[config.mk]
export PLATFORM = asap7
export DESIGN_NAME = regfile_scoreboard
export DESIGN_NICKNAME = d
export VERILOG_FILES = /design/src/rtl/regfile_scoreboard.sv
export SDC_FILE = /design/constraint.sdc
export NUM_CORES = 1
export LEC_CHECK = 0
export ABC_AREA = 1
export CAP_MARGIN = 25
export CORE_ASPECT_RATIO = 0.5
export CORE_MARGIN = 1
export CORE_UTILIZATION = 64
export CORNER = TC
export DETAILED_ROUTE_END_ITERATION = 16
export DONT_BUFFER_PORTS = 1
export PLACE_DENSITY = 0.79
export SETUP_SLACK_MARGIN = 20.0
export SLEW_MARGIN = 25
export SYNTH_ARGS = -nofsm -noshare
export SYNTH_HDL_FRONTEND = slang
export SYNTH_SLANG_ARGS = --single-unit
[constraint.sdc]
# times in ps, capacitances in fF
create_clock -name clock -period 192 [get_ports clock]
set_input_delay 9.6 -clock clock [delete_from_list [all_inputs] [get_ports clock]]
set_output_delay 9.6 -clock clock [all_outputs]
set_load 0.5 [all_outputs]
[src/rtl/regfile_scoreboard.sv]
// Register file with per-register busy scoreboard; register 0 hardwired to zero.
// Reads are combinational (0 cycles); writes and scoreboard updates land at the next rising edge.
// No backpressure: every request is accepted each cycle; optional REGFILE_BYPASS_EN adds write-through forwarding.
module regfile_scoreboard #(
  parameter int DATA_W = 16,
  parameter int ADDR_W = 3
) (
  input  logic                   clock,
  input  logic                   reset,
  input  logic                   wr_en,
  input  logic [ADDR_W-1:0]      wr_addr,
  input  logic [DATA_W-1:0]      wr_data,
  input  logic [ADDR_W-1:0]      rd0_addr,
  output logic [DATA_W-1:0]      rd0_data,
  output logic                   rd0_busy,
  input  logic [ADDR_W-1:0]      rd1_addr,
  output logic [DATA_W-1:0]      rd1_data,
  output logic                   rd1_busy,
  input  logic                   rsv_en,
  input  logic [ADDR_W-1:0]      rsv_addr,
  input  logic                   flush,
  output logic [2**ADDR_W-1:0]   busy_vec
);

  localparam int NREGS = 2**ADDR_W;

  logic [DATA_W-1:0] regs [NREGS];
  logic [NREGS-1:0]  busy;
  logic [NREGS-1:0]  busy_nxt;
  logic              wr_live;

  // Register 0 never accepts a write, so the write path ignores it entirely.
  assign wr_live = wr_en && (wr_addr != '0);

  // Scoreboard next state: flush, then reserve (younger owner), then release, else hold.
  always_comb begin
    busy_nxt = busy;
    busy_nxt[0] = 1'b0;
    for (int i = 1; i < NREGS; i++) begin
      if (flush) begin
        busy_nxt[i] = 1'b0;
      end else if (rsv_en && (rsv_addr == ADDR_W'(i))) begin
        busy_nxt[i] = 1'b1;
      end else if (wr_en && (wr_addr == ADDR_W'(i))) begin
        busy_nxt[i] = 1'b0;
      end
    end
  end

  // Data array and scoreboard state; reset wins over any pending write or reservation.
  always_ff @(posedge clock) begin
    if (!reset) begin
      for (int i = 0; i < NREGS; i++) begin
        regs[i] <= '0;
      end
      busy <= '0;
    end else begin
      if (wr_live) begin
        regs[wr_addr] <= wr_data;
      end
      busy <= busy_nxt;
    end
  end

  assign busy_vec = busy;

`ifdef REGFILE_BYPASS_EN
  logic byp0;
  logic byp1;
  logic rsv0;
  logic rsv1;

  // Forward an in-flight write to a matching read port; busy forwarding mirrors the edge priority.
  always_comb begin
    byp0 = reset && wr_live && (wr_addr == rd0_addr);
    byp1 = reset && wr_live && (wr_addr == rd1_addr);
    rsv0 = rsv_en && (rsv_addr == rd0_addr);
    rsv1 = rsv_en && (rsv_addr == rd1_addr);

    rd0_data = (rd0_addr == '0) ? '0 : regs[rd0_addr];
    rd0_busy = busy[rd0_addr];
    rd1_data = (rd1_addr == '0) ? '0 : regs[rd1_addr];
    rd1_busy = busy[rd1_addr];

    if (byp0) begin
      rd0_data = wr_data;
      if (!flush) rd0_busy = rsv0;
    end
    if (byp1) begin
      rd1_data = wr_data;
      if (!flush) rd1_busy = rsv1;
    end
  end
`else
  // Reads reflect only state registered at the previous edge.
  always_comb begin
    rd0_data = (rd0_addr == '0) ? '0 : regs[rd0_addr];
    rd0_busy = busy[rd0_addr];
    rd1_data = (rd1_addr == '0) ? '0 : regs[rd1_addr];
    rd1_busy = busy[rd1_addr];
  end
`endif

endmodule

[asap7_excerpts/config.mk]
# Some lines of asap7/config.mk
# A value set with ?= is a default, which the design's own settings replace.
export DONT_USE_CELLS          = *x1p*_ASAP7* *xp*_ASAP7*
export DONT_USE_CELLS          += SDF* ICG*
export PLACE_DENSITY ?= 0.60
export MIN_ROUTING_LAYER       ?= M2
export MIN_CLK_ROUTING_LAYER   ?= M4
export MAX_ROUTING_LAYER       ?= M7
[asap7_excerpts/tech.lef]
# Some lines of asap7/lef/asap7_tech_1x_201209.lef
LAYER M2
  TYPE ROUTING ;
  DIRECTION HORIZONTAL ;
  WIDTH 0.018 ;
  PITCH 0.045 0.036 ;
END M2
LAYER M3
  TYPE ROUTING ;
  DIRECTION VERTICAL ;
  PITCH 0.036 ;
  WIDTH 0.018 ;
END M3
LAYER M4
  TYPE ROUTING ;
  DIRECTION HORIZONTAL ;
  PITCH 0.048 ;
  WIDTH 0.024 ;
END M4
LAYER M5
  TYPE ROUTING ;
  DIRECTION VERTICAL ;
  PITCH 0.048 ;
  WIDTH 0.024 ;
END M5
LAYER M6
  TYPE ROUTING ;
  DIRECTION HORIZONTAL ;
  PITCH 0.064 ;
  WIDTH 0.032 ;
END M6
LAYER M7
  TYPE ROUTING ;
  DIRECTION VERTICAL ;
  PITCH 0.064 ;
  WIDTH 0.032 ;
  TYPE ROUTING ;
  DIRECTION VERTICAL ;
END M7
# Some lines of asap7/lef/asap7sc7p5t_28_R_1x_220121a.lef
SITE asap7sc7p5t
  CLASS CORE ;
  SIZE 0.054 BY 0.270 ;
END asap7sc7p5t
[asap7_excerpts/setRC.tcl]
# Some lines of asap7/setRC.tcl
# kohm/um and fF/um, for estimates until the routed wires are extracted.
set_layer_rc -layer M2 -resistance 4.62311E-02 -capacitance 1.84542E-01
set_layer_rc -layer M3 -resistance 3.63251E-02 -capacitance 1.53955E-01
set_layer_rc -layer M4 -resistance 2.03083E-02 -capacitance 1.89434E-01
set_layer_rc -layer M5 -resistance 1.93005E-02 -capacitance 1.71593E-01
set_layer_rc -layer M6 -resistance 1.18619E-02 -capacitance 1.76146E-01
set_layer_rc -layer M7 -resistance 1.25311E-02 -capacitance 1.47030E-01
set_wire_rc -signal -resistance 3.23151E-02 -capacitance 1.73323E-01
set_wire_rc -clock -resistance 5.13971E-02 -capacitance 1.44549E-01
[asap7_excerpts/cells.lib]
/* Excerpt of the cell library that the flow read, with its values unchanged. It holds, for a
   selection of cell families, the type with the most total area after synthesis of the first run.
   It also covers part of the worst setup path after layout of the first run. Some of that path's
   arcs have their delay table, in full. Units and nominal conditions, the same in each file, are
   given once. Other cells, attributes and tables are omitted. */
/* asap7/lib/NLDM/asap7sc7p5t_OA_RVT_TT_nldm_211120.lib.gz */
library (asap7sc7p5t_OA_RVT_TT_nldm_211120) {
  delay_model : table_lookup;
  capacitive_load_unit (1,ff);
  leakage_power_unit : "1pW";
  time_unit : "1ps";
  voltage_unit : "1V";
  nom_temperature : 25;
  nom_voltage : 0.7;
  operating_conditions (PVT_0P7V_25C) {
    process : 1;
    temperature : 25;
    voltage : 0.7;
  }
  lu_table_template (delay_template_7x7_x1) {
    variable_1 : input_net_transition;
    variable_2 : total_output_net_capacitance;
  }
  cell (OAI21x1_ASAP7_75t_R) {
    area : 0.11664;
    leakage_power () {
      value : 140.085;
    }
    pin (Y) {
      direction : output;
      function : "(!A1 * !A2) + (!B)";
      timing () {
        related_pin : "A2";
        timing_sense : negative_unate;
        timing_type : combinational;
        cell_fall (delay_template_7x7_x1) {
          index_1 ("5, 10, 20, 40, 80, 160, 320");
          index_2 ("0.72, 1.44, 2.88, 5.76, 11.52, 23.04, 46.08");
          values ( \
            "7.93771, 10.0274, 14.1564, 22.3488, 38.6922, 71.3622, 136.674", \
            "9.15038, 11.2579, 15.4091, 23.6117, 39.9646, 72.624, 137.934", \
            "11.1191, 13.4981, 17.8524, 26.0543, 42.4635, 75.1129, 140.378", \
            "14.0621, 16.9359, 21.9755, 30.9006, 47.2554, 79.7916, 145.194", \
            "17.9028, 21.7487, 28.0838, 38.6772, 56.7831, 89.4328, 155.082", \
            "22.6691, 27.8013, 36.4449, 50.1675, 72.1214, 108.749, 174.267", \
            "28.2211, 35.3071, 47.0391, 65.5644, 94.2023, 138.655, 212.516" \
          );
        }
      }
    }
    pin (A1) {
      direction : input;
      capacitance : 1.1124;
    }
    pin (A2) {
      direction : input;
      capacitance : 0.952497;
    }
    pin (B) {
      direction : input;
      capacitance : 1.25069;
    }
  }
}
/* asap7/lib/NLDM/asap7sc7p5t_SEQ_RVT_TT_nldm_220123.lib */
library (asap7sc7p5t_SEQ_RVT_TT_nldm_220123) {
  lu_table_template (delay_template_7x7) {
    variable_1 : input_net_transition;
    variable_2 : total_output_net_capacitance;
  }
  cell (DFFHQNx1_ASAP7_75t_R) {
    area : 0.2916;
    leakage_power () {
      value : 229.737;
    }
    pin (QN) {
      direction : output;
      function : "IQN";
      timing () {
        related_pin : "CLK";
        timing_sense : non_unate;
        timing_type : rising_edge;
        cell_fall (delay_template_7x7) {
          index_1 ("5, 10, 20, 40, 80, 160, 320");
          index_2 ("0.72, 1.44, 2.88, 5.76, 11.52, 23.04, 46.08");
          values ( \
            "45.3965, 50.6291, 58.9449, 71.3712, 92.0028, 130.155, 205.035", \
            "47.1353, 52.3665, 60.6831, 73.1098, 93.7363, 131.906, 206.78", \
            "50.4067, 55.6394, 63.9543, 76.3841, 97.0178, 135.181, 210.049", \
            "56.0443, 61.2689, 69.5821, 82.014, 102.663, 140.816, 215.688", \
            "63.7522, 69.0054, 77.3232, 89.7627, 110.403, 148.556, 223.446", \
            "74.2208, 79.4393, 87.7537, 100.194, 120.85, 159.017, 233.905", \
            "88.24, 93.4425, 101.744, 114.199, 134.848, 173.039, 247.907" \
          );
        }
      }
    }
    pin (CLK) {
      direction : input;
      capacitance : 0.474736;
    }
    pin (D) {
      direction : input;
      capacitance : 0.558822;
    }
    ff (IQN,IQNN) {
      clocked_on : "CLK";
      next_state : "!D";
    }
  }
}
/* asap7/lib/NLDM/asap7sc7p5t_SIMPLE_RVT_TT_nldm_211120.lib.gz */
library (asap7sc7p5t_SIMPLE_RVT_TT_nldm_211120) {
  lu_table_template (delay_template_7x7_x1) {
    variable_1 : input_net_transition;
    variable_2 : total_output_net_capacitance;
  }
  cell (NAND2x1_ASAP7_75t_R) {
    area : 0.08748;
    pin (Y) {
      direction : output;
      function : "(!A) + (!B)";
      timing () {
        related_pin : "A";
        timing_sense : negative_unate;
        timing_type : combinational;
        cell_fall (delay_template_7x7_x1) {
          index_1 ("5, 10, 20, 40, 80, 160, 320");
          index_2 ("0.72, 1.44, 2.88, 5.76, 11.52, 23.04, 46.08");
          values ( \
            "7.47976, 9.5856, 13.7298, 21.9732, 38.4309, 71.3278, 137.124", \
            "8.81233, 10.9406, 15.108, 23.3538, 39.8414, 72.7334, 138.525", \
            "10.6367, 13.1409, 17.5877, 25.8649, 42.3261, 75.2554, 141.041", \
            "13.2224, 16.3091, 21.5071, 30.6774, 47.2905, 80.2345, 145.816", \
            "16.2852, 20.5129, 27.1652, 38.1793, 56.6533, 89.7456, 155.222", \
            "19.0939, 25.0875, 34.4201, 48.9438, 71.4605, 108.493, 174.931", \
            "19.7212, 28.5903, 42.0332, 62.3251, 92.2146, 137.981, 212.166" \
          );
        }
      }
    }
    pin (A) {
      direction : input;
      capacitance : 0.990183;
    }
    pin (B) {
      direction : input;
      capacitance : 0.990331;
    }
  }
  cell (NAND3x1_ASAP7_75t_R) {
    area : 0.16038;
    leakage_power () {
      value : 116.986;
    }
    pin (Y) {
      direction : output;
      function : "(!A) + (!B) + (!C)";
    }
    pin (A) {
      direction : input;
      capacitance : 1.29358;
    }
    pin (B) {
      direction : input;
      capacitance : 1.26033;
    }
    pin (C) {
      direction : input;
      capacitance : 1.208;
    }
  }
}
# == Word level (Yosys, flattened, before mapping) ==
# Memory sizes are Yosys's and may differ from the RTL's.
# Index checks and enable logic that the tools add are counted.
# word_totals
regBits,8
latchBits,0
ram_bits,128
rom_bits,0
output_inout_bits,42
wordCells,80
mem_count,1
# op_classes
add_sub_neg,0
multipliers,0
n_div,0
order_cmp,2
eq_ne,14
shift,0
mux,27
n_bitwise,1
reduce_logical,27
# mem_list
name,words,width,read_ports,rd_clocked_by_memory_dff,write_ports,line,rtl
regs,8,16,2,0,8,27,logic [DATA_W-1:0] regs [NREGS];
# op_table
op,n
$mux 16,3
$eq 3x3->1 const B,8
$mux 1,21
$reduce_or 16->1,1
$logic_and 1x1->1,15
$reduce_bool 2->1,7
$eq 3x2->1 const B,4
$lt 3x4->1 const B,2
$bmux 1 s3,2
$eq 3x1->1 const B,2
$logic_not 3->1,2
$mux 3,1
$reduce_bool 3->1,1
$reduce_or 2->1,1
$not 1->1,1

# == Logic depth before layout (Yosys ltp) ==
# Gate-level depths: netlist of the first run.
# logic_depth
depth_word,7
depth_mapped,8
ltp_nobuf,5

# == Least setup slack after synthesis of the first run ==
# Ideal clock, no wire load.
# synth_timing
path_type,input-to-reg
from,input port reset
to,memory regs[4][10]
t_arrival_ps,157.7
setup_slack_ps,13.3
path_stages,6
cell_sequence,BUFx4f > INVx2 > OR4x1 > BUFx3 > BUFx3 > OAI21x1
# synth_lines
element,line,rtl
start: declaration,9,"input logic reset,"
end: declaration,27,

# == Worst setup path after layout of the first run ==
# layout_timing
from,register busy[2] (netlist: busy_vec[2])
to,output port rd0_busy
# layout_between
elab_chain_len,2
# layout_lines
element,line,rtl
start: declaration,28,logic [NREGS-1:0] busy;
start signal: assignment,61,busy <= busy_nxt;
$bmux 1 s3,98,rd0_busy = busy[rd0_addr];
$mux 1 (implied by the code),98,
end: declaration,15,"output logic rd0_busy,"
# No other way between the ends. The select of a mux whose other input is x is not followed.

# == Cells and area after synthesis of the first run, for the excerpt's cell types ==
# synth_cells_by_type
lib_cell,n,area_um2
DFFHQNx1,119,34.700
OAI21x1,264,30.793
NAND3x1,96,15.396
NAND2x1,98,8.573
types not in the excerpt (20),471,38.535
all cells,1048,127.998

# == Slew, load and delay along the final worst setup path of the first run ==
# Extracted parasitics: loads include the wires, and delays are computed at the effective capacitance, not at the whole load.
# layout_path_start
path_type,reg-to-output
launch_clk_at_ps,82.8
# layout_path_arcs
lib_cell,arc,edges,wire_delay_in_ps,input_transition_ps,fanout,load_fF,cell_delay_ps
DFFHQNx1,CLK->QN,rise->fall,0.0,13.6,2,2.18,57.7
INVx2,A->Y,fall->rise,0.2,30.9,3,3.22,18.4
NAND2x1,A->Y,rise->fall,0.4,22.0,1,1.16,12.4
AOI21x1,A2->Y,fall->rise,0.1,20.9,1,1.65,18.1
OAI21x1,A2->Y,rise->fall,0.3,35.0,1,1.50,16.2
NAND2x1,B->Y,fall->rise,0.2,25.5,1,1.25,17.3
# layout_capture
t_arrival_ps,224.2
required_time_ps,182.4
setup_slack_ps,-41.8

==> out/qor.yml, run 1 <==
cells_and_area:
  postLayoutCellArea_sq_um: 151
  layout.nets: 1290
  area_delta_synth_final_pct: 18.2
  antennaDiodeCount: 0
  fillers: 838
  layout-drive-gt1-share: 0.370
die:
  die_w_um: 22.0
  num_io_pins: 75
  std_cell_rows: 36
  initial_core_util: 0.661
  die-area_sq_um: 264
  die_height_um: 12
  core_area_sq_um: 194
logic_synthesis:
  yosysSeqAreaShare: 0.271
  synth_comb_area_leader: "simple AND/OR/NAND/NOR gates"
  synth_compound_area_frac: 0.271
  synth.distinct_cells: 24
  synth-simple-area-share: 0.348
  synthArstFlopShare: 0
  synth_most_common_cell: "OAI21x1"
  ys_ff_latch: 119
  synth_adder_area_share: 0
  ys_warn_count: 1
  yosys.area.top_type_share: 0.271
  synth_area_leaders: "DFFHQNx1 (27%), OAI21x1 (24%), NAND3x1 (12%)"
  synthXorXnorAreaFrac: 0
  synth_fp_nets: 1081
  synth_top_area_cell: "DFFHQNx1"
  syn_avg_cell_area_sq_um: 0.122
  syn_area_sq_um: 128
  syn_inst: 1048
  ys.flop_type: "DFFHQNx1"
  yosys-top-cells-count: "OAI21x1 (264), DFFHQNx1 (119), INVx1 (109)"
route:
  wl_per_cell_um: 2.35
  drt-total-wl_um: 3160
  drc: 0
  vias_per_cell: 7.55
  drt_iter0_drc: 155
  drt_pass1_iterations: 4
  antenna_left: 0
  vias: 10100
pwr:
  sw_frac_of_total: 0.272
  p_total_mw: 2.00
  power.internal_mw: 1.45
  power.density_nw_per_um2: 13200
  p_clk_frac: 0.434
  combPwrFrac: 0.179
  sequentialPowerShare: 0.387
  ir_drop_v: 0.00620
  p_leak_nw: 149
  p_switching_mw: 0.543
sta:
  fin_crit_sh: 1.22
  finClkSkew_ps: 0
  period_minus_slack_ps: 234
  finalWorstSetupSlack_ps: -41.8
  tightest_slew_ps: 169
  setup_viol_count_final: 34
  rsz0062_at_grt: "true"
  finalHoldViolCount: 0
  clock.fmax_ghz: 4.28
  slew_headroom: 0.473
  maxSlewViolCount: 0
placed_design:
  dp_hpwl_um: 1860
  place_congestion: 0.566
  portBuffers: 0
  pre_cts_slack_ps: 15.8
  placed_area_sq_um: 125
worst_hold_path:
  hp-class: "input port to flop"
outcome:
  status: "finished, violations left"
  violations: "negative setup slack"
clocking:
  clock-root-buffer: "BUFx4"
  cts_htree_levels: 4
  clk_latency_ps: 84
  clkTransAtPathRegs_ps: 14
  cts_sinks: 119
  numCtsBuffers: 17
  cts_tree: "done"
  cts_buffer_depth: 2
setup_path:
  crit_arrival_ps: 224
  crit_chain: "INVx2 -> NAND2x1 -> AOI21x1 -> OAI21x1 -> NAND2x1"
  critical_path_required_ps: 182
  max_stage_delay_ps: 58
  crit_family: "flip-flops"
  worstPathMaxFanout: 3
  cp_common_cell: "NAND2x1"
  criticalPathCategory: "flop to primary output"
  start_kind: "flop"
  end_kind: "primary output"
  crit_slowest_cell: "DFFHQNx1"
  critical_path.n_buffers_inverters: 1
global_routing:
  grt_max_degree: 113
  grt_pass1_wl_um: 4850
  grt_pass1_vias: 9248
  track_usage: 0.146
  overflow: 0
run:
  cap_violations: 0
-- through the flow --
step	instances	hold slack, ps	utilization	setup TNS [ps]
final	1342	4.11	0.781	-1121
after global routing	1342	2.67	0.781	-1447
after CTS	1324	0.251	0.771	-1111
after detailed placement	1060	16.2	0.647	0
after global placement	1060	15.8	0.647	0
after floorplan	1048	33.4	-	0
-- placed cells by master, fill, tap and decap left out --
cell type / n
AND2x2: 80
INVx3: 6
BUFx10: 21
INVx1: 64
OAI21x1: 264
NAND2x1: 98
INVx4: 1
AND3x1: 38
BUFx2: 149
AND4x1: 3
TIELOx1: 1
BUFx24: 1
DFFHQNx1: 119
BUFx4: 1
NOR2x2: 7
NAND2x2: 4
BUFx4f: 2
BUFx6f: 21
OA21x2: 7
INVx2: 52
BUFx3: 113
AOI21x1: 27
NOR2x1: 89
NAND3x1: 96
OR2x2: 5
OR4x1: 1
-- power groups by stage --
stage	registers, mW	logic (mW)	clock network (mW)
global placement	0.794	0.261	0
finish	0.771	0.357	0.866
global route	0.771	0.370	0.890
CTS	0.771	0.348	0.863
detailed placement	0.795	0.264	0
floorplan	0.793	0.311	0
-- what timing repair did --
| action | CTS | global route |
|---|---|---|
| pin swaps | 45 | 14 |
| setup buffers | 87 | 18 |
| endpoints found under the hold margin | 119 | 0 |
| cloned | 0 | 0 |
| endpoints found under the setup margin | 41 | 42 |
| gates resized for setup | 31 | 14 |
| hold buffers | 145 | 0 |
-- metal layers --
metal | wire length (um) | up-vias | share of wire | GRT usage
M4 | 515 | 93 | 0.16 | 0.0500
M5 | 62 | 0 | 0.020 | 0.0262
M2 | 1030 | 5411 | 0.33 | 0.336
M7 | 0 | - | 0 | 0
M1 | - | 3802 | - | -
M3 | 1550 | 821 | 0.49 | 0.295
M6 | 0 | 0 | 0 | 0
-- registers in the layout, summed over array words and instances, names as in the netlist --
register  flops
busy_vec      7
regs        112
-- worst paths after layout --
path | from | to | slack, ps | cells past startpoint
max | busy_vec[2] | rd0_busy | -42 | 5
min | wr_addr[0] | regs[2][2] | 4 | 6
max reg2reg | busy_vec[7] | busy_vec[7] | 33 | 5
min reg2reg | regs[5][0] | regs[5][0] | 54 | 1
-- worst reg2reg max path, stage delays in order (launching register included) --
cell      delay, ps
DFFHQNx1         57
BUFx3            24
BUFx3            17
NOR2x1           10
OA21x2           24
BUFx2            17
-- cell families (layout without fill, tap and decap cells) --
family,Yosys count,after routing
and+or+nand+nor,421,421
DFF,119,119
other,1,1
AOI/OAI and AO/OA,298,298
buffers and inverters,209,431
-- final cells by class --
| class | count | area [sq um] | share of cell area |
|---|---|---|---|
| well taps | 72 | 2.10 | 0.0139 |
| inverters | 119 | 6.07 | 0.0401 |
| repair buffers | 280 | 23.7 | 0.157 |
| flip-flops and latches | 119 | 34.7 | 0.229 |
| tie cells | 1 | 0.0437 | 0.000289 |
| multi-input cells | 719 | 79.2 | 0.524 |
| clock inverters | 4 | 0.292 | 0.00193 |
| clock buffers | 28 | 5.15 | 0.0340 |
Note: power is estimated with default switching activity, not from simulation.
==> run 2: changes to the inputs <==
Settings changed: ABC_AREA 1 to default, CORE_UTILIZATION 64 to 63, MAX_ROUTING_LAYER from default to M5, PLACE_DENSITY 0.79 to 0.78.
==> run 2 against run 1 <==
Net effect:
- the flow still finishes with violations (negative setup slack)
- sequential power about the same
- via count decreased by 12%
- die area decreased by 18%
- critical path depth decreased by 2
- synthesized cell count decreased by 19%
- count of clock-buffer cells in the layout decreased by 1
- critical endpoint is now rd1_busy
- largest cell class unchanged
- largest power group unchanged
- highest routed layer unchanged
==> out/qor.yml, run 2 <==
outcome:
  status: "finished, violations left"
  violations: "negative setup slack"
cells_and_area:
  antennaDiodeCount: 0
  multi_input_area_sq_um: 53.9
  layout.nets: 989
  largest_reg_flops: 112
  final_core_util: 0.752
  area_delta_synth_final_pct: 15.5
  seq_area_sq_um: 34.7
  most-common-layout-cells: "BUFx2 (133), INVx1 (123), DFFHQNx1 (119), NAND2x1 (108), AND3x1 (98)"
  layout-drive-gt1-share: 0.415
  mostFrequentLayoutCell: "BUFx2"
  regMostFlops: "regs"
  fillers: 689
  final_cells: 1033
global_routing:
  grt_max_degree: 105
  grt_pass1_wl_um: 4070
  overflow: 0
  grt_pass1_vias: 7575
  track_usage: 0.198
setup_path:
  reg2reg_to: "busy_vec[7]"
  start_kind: "flop"
  critical_path_required_ps: 182
  end_kind: "primary output"
  regToRegStartpoint: "busy_vec[7]"
  reg2regPathDepth: 5
  criticalPathCategory: "flop to primary output"
  max_stage_delay_ps: 63
  crit_chain: "NAND2x1 -> OA211x2 -> OA222x2"
  crit_slowest_cell: "DFFHQNx1"
  crit_arrival_ps: 235
  worstPathMaxFanout: 3
  r2r_slack_ps: 14
logic_synthesis:
  syn_area_sq_um: 99.6
  syn_avg_cell_area_sq_um: 0.118
  synth_adder_area_share: 0
  synth_most_common_cell: "INVx1"
  ys.flop_type: "DFFHQNx1"
  synth.distinct_cells: 28
  yosys.area.top_type_share: 0.348
  ys_warn_count: 1
  synth_compound_area_frac: 0.326
  synthArstFlopShare: 0
  synth_fp_nets: 879
  synth_area_leaders: "DFFHQNx1 (35%), NAND2x1 (9.6%), AND3x1 (8.6%)"
  synth-simple-area-share: 0.213
  synth_comb_area_leader: "compound AO/OA/AOI/OAI gates"
  yosys-top-cells-count: "INVx1 (129), DFFHQNx1 (119), NAND2x1 (109)"
  syn_inst: 846
  ys_ff_latch: 119
  synth_top_area_cell: "DFFHQNx1"
  synthXorXnorAreaFrac: 0
  yosysSeqAreaShare: 0.348
route:
  drt_pass1_iterations: 4
  antenna_left: 0
  vias_per_cell: 8.60
  drt_iter0_drc: 276
  wl_per_cell_um: 2.73
  drc: 0
  drt-total-wl_um: 2820
  vias: 8884
sta:
  finalHoldViolCount: 0
  fin_crit_sh: 1.28
  maxSlewViolCount: 0
  whs_ps: 3.92
  clock.fmax_ghz: 4.08
  rsz0062_at_grt: "true"
  slew_headroom: 0.481
  setup_viol_count_final: 36
  finClkSkew_ps: 0
  tightest_slew_ps: 166
  period_minus_slack_ps: 245
  finalWorstSetupSlack_ps: -52.9
die:
  std_cell_rows: 32
  num_io_pins: 75
  die-area_sq_um: 215
  core_area_sq_um: 153
  initial_core_util: 0.651
  die_w_um: 19.8
  die_height_um: 10.9
clocking:
  cts_tree: "done"
  cts_buffer_depth: 2
  clkTransAtPathRegs_ps: 15
  cts_htree_levels: 4
  clock-root-buffer: "BUFx4"
  cts_sinks: 119
  clk_latency_ps: 84
  numCtsBuffers: 17
placed_design:
  dp_hpwl_um: 1520
  dp.cells: 856
  portBuffers: 0
  place_congestion: 0.638
pwr:
  ir_drop_v: 0.00819
  p_leak_nw: 112
  power.density_nw_per_um2: 17700
run:
  cap_violations: 0
worst_hold_path:
  min-delay-start: "flush"
  hold_path_end: "busy_vec[3]"
  hp-class: "input port to flop"
  hold_depth: 5
## run 2: changes by cell type in the layout (fill, tap and decap cells not counted), sizes merged, moves of 36 or more
cell   change
OA211     +36
BUF      -125
OAI21    -264
AND2      -72
AND3      +64
NOR2      -95
AO21     +135
NAND3     -95
OA21      +61
## run 2: how the worst max path moves through the flow
stage / startpoint / end / slack, ps / cells past startpoint
floorplan: reset / regs[6][10] / 21 / 6
global placement: wr_addr[0] / regs[2][8] / 24 / 4
detailed placement: wr_addr[0] / regs[2][10] / 21 / 4
CTS: regs[3][14] / rd0_data[14] / -48 / 3
global route: busy_vec[3] / rd1_busy / -57 / 3
finish: busy_vec[3] / rd1_busy / -53 / 3
## run 2: cell families after synthesis
kind of cell,after synthesis
AO/OA/AOI/OAI,297
AND/OR/NAND/NOR,234
buffers and inverters,195
flip-flops,119
other,1
## run 2: final cells by class
class | instances | share of cell area
multi-input cells | 531 | 0.469
flip-flops and latches | 119 | 0.302
repair buffers | 156 | 0.107
clock buffers | 27 | 0.0521
inverters | 130 | 0.0503
well taps | 64 | 0.0162
clock inverters | 5 | 0.00368
tie cells | 1 | 0.000380
## run 2: metal layers
metal,part of all wire,global-route usage,vias up,wire length [um]
M4,0.20,0.0654,107,564
M2,0.32,0.369,4635,912
M3,0.45,0.281,981,1260
M7,0,-,-,0
M5,0.028,0.0278,0,78
M6,0,-,0,0
M1,-,-,3161,-
## run 2: what timing repair did
item                                    in CTS  in global routing
hold endpoints to repair                   119                 42
endpoints found under the setup margin      37                106
cloned                                       0                  1
setup buffers                                6                  6
pin swaps                                   65                 18
hold buffers                               131                  2
## run 2: power by group
group	switching (mW)	internal (mW)	total (mW)
clock	0.340	0.667	1.01
combinational	0.120	0.137	0.257
sequential	0.0105	0.761	0.771
total	0.470	1.57	2.04
## run 2: per-stage QoR
step	setup slack, ps	area (sq um)	total power [mW]	setup TNS, ps
floorplan	21.3	99.6	1.00	0
global placement	24.0	97.1	0.975	0
detailed placement	20.5	97.1	0.977	0
CTS	-48.4	114	2.02	-1538
global route	-57.4	115	2.06	-1797
finish	-52.9	115	2.04	-1581
## run 2: critical path, delay by kind of cell (launching register included)
family | cells | cell delay (ps)
AO/OA/AOI/OAI | 2 | 67
flip-flops | 1 | 63
AND/OR/NAND/NOR | 1 | 20
==> run 3: changes to the inputs <==
Settings changed: SETUP_SLACK_MARGIN 20.0 to default.
==> run 3 against run 2 <==
Net effect:
- the run still ends with negative setup slack unresolved
- setup slack lost 0.60 ps
- clock power is essentially flat
- power is 0.31% lower
- hold slack gained 1.7 ps
- combinational power barely moved
- routed wire length shrank 0.82%
- utilization shrank 0.36 points
- maximum frequency down 0.24%
- critical endpoint is now rd0_busy
==> out/qor.yml, run 3 (synthesis gave the netlist of run 2 again) <==
pwr:
  power.density_nw_per_um2: 17700
  p_leak_nw: 111
  ir_drop_v: 0.00890
  p_total_mw: 2.03
cells_and_area:
  largest_reg_flops: 112
  multi_input_area_sq_um: 53.9
  final_cells: 1030
  most-common-layout-cells: "BUFx2 (133), INVx1 (127), DFFHQNx1 (119), NAND2x1 (108), AND3x1 (98)"
  area_delta_synth_final_pct: 14.9
  layout-drive-gt1-share: 0.409
  seq_area_sq_um: 34.7
  antennaDiodeCount: 0
  fillers: 708
  layout.nets: 986
  mostFrequentLayoutCell: "BUFx2"
  regMostFlops: "regs"
  postLayoutCellArea_sq_um: 114
die:
  die_w_um: 19.8
  die_height_um: 10.9
  std_cell_rows: 32
  core_area_sq_um: 153
  die-area_sq_um: 215
  initial_core_util: 0.651
  num_io_pins: 75
outcome:
  status: "finished, violations left"
  violations: "negative setup slack"
global_routing:
  grt_max_degree: 105
  track_usage: 0.198
  overflow: 0
  grt_pass1_wl_um: 4060
  grt_pass1_vias: 7635
placed_design:
  dp.cells: 856
  place_congestion: 0.638
  pre_cts_slack_ps: 20.5
  portBuffers: 0
  dp_hpwl_um: 1520
  placed_area_sq_um: 97.1
setup_path:
  critical_path_required_ps: 182
  criticalPathCategory: "flop to primary output"
  end_kind: "primary output"
  crit_arrival_ps: 236
  start_kind: "flop"
  worstPathMaxFanout: 4
route:
  vias: 8842
  drc: 0
  wl_per_cell_um: 2.71
  antenna_left: 0
  drt-total-wl_um: 2790
  drt_iter0_drc: 295
  vias_per_cell: 8.58
  drt_pass1_iterations: 6
worst_hold_path:
  hp-class: "input port to flop"
sta:
  fin_crit_sh: 1.28
  maxSlewViolCount: 0
  clock.fmax_ghz: 4.07
  slew_headroom: 0.584
  finClkSkew_ps: 0
  rsz0062_at_grt: "true"
  finalHoldViolCount: 0
  finalWorstSetupSlack_ps: -53.5
  period_minus_slack_ps: 246
  tightest_slew_ps: 133
  setup_viol_count_final: 36
clocking:
  cts_buffer_depth: 2
  numCtsBuffers: 17
  cts_tree: "done"
  cts_sinks: 119
  clkTransAtPathRegs_ps: 15
  clock-root-buffer: "BUFx4"
  clk_latency_ps: 85
  cts_htree_levels: 4
run:
  cap_violations: 0
[run 3: changes by cell type in the layout (fill, tap and decap cells not counted)]
| cell | previous run | this run |
|---|---|---|
| AND3x2 | 0 | 2 |
| AND3x4 | 4 | 3 |
| BUFx12f | 0 | 1 |
| BUFx16f | 1 | 0 |
| BUFx3 | 18 | 16 |
| BUFx4f | 2 | 1 |
| BUFx6f | 5 | 4 |
| INVx1 | 123 | 127 |
| INVx2 | 7 | 3 |
[run 3: worst paths after layout]
kind	from	endpoint	slack (ps)	depth (start not counted)
max	busy_vec[5]	rd0_busy	-54	3
min	reset	regs[6][0]	6	4
max reg2reg	busy_vec[7]	busy_vec[7]	7	5
min reg2reg	regs[4][13]	regs[4][13]	67	2
[run 3: what timing repair did]
| item | 4_1_cts | 5_1_grt |
|---|---|---|
| cloned | 0 | 2 |
| hold buffers | 132 | 2 |
| hold endpoints to repair | 119 | 9 |
| setup buffers | 5 | 5 |
| setup endpoints to repair | 34 | 76 |
| pin swaps | 65 | 14 |
[run 3: final cells by class]
class / instances / share of cell area
Multi-Input combinational cell: 532 / 0.471
Sequential cell: 119 / 0.303
Timing Repair Buffer: 152 / 0.103
Clock buffer: 27 / 0.0524
Inverter: 130 / 0.0501
Tap cell: 64 / 0.0163
Clock inverter: 5 / 0.00369
Tie cell: 1 / 0.000382
[run 3: report_power, final]
group / switching (mW) / total (mW) / internal (mW)
combinational: 0.119 / 0.255 / 0.136
sequential: 0.0104 / 0.771 / 0.761
clock: 0.336 / 1.00 / 0.668
[run 3: critical path: stages, from the launching register on]
cell	delay, ps
DFFHQNx1	67
NAND2x1	25
OA21x2	25
OA222x2	34
[run 3: metrics by stage]
stage                     TNS (ps)  hold WS [ps]  utilization
after global routing         -1792          1.98        0.748
after CTS                    -1548        0.0660        0.743
after floorplan                  0          17.8            -
after detailed placement         0          18.4        0.634
final                        -1568          5.62        0.748
after global placement           0          18.2        0.634
[run 3: metal layers]
metal,global-route usage,wire [um]
M6,-,0
M3,0.279,1250
M5,0.0387,79
M7,-,0
M4,0.0676,562
M2,0.362,901
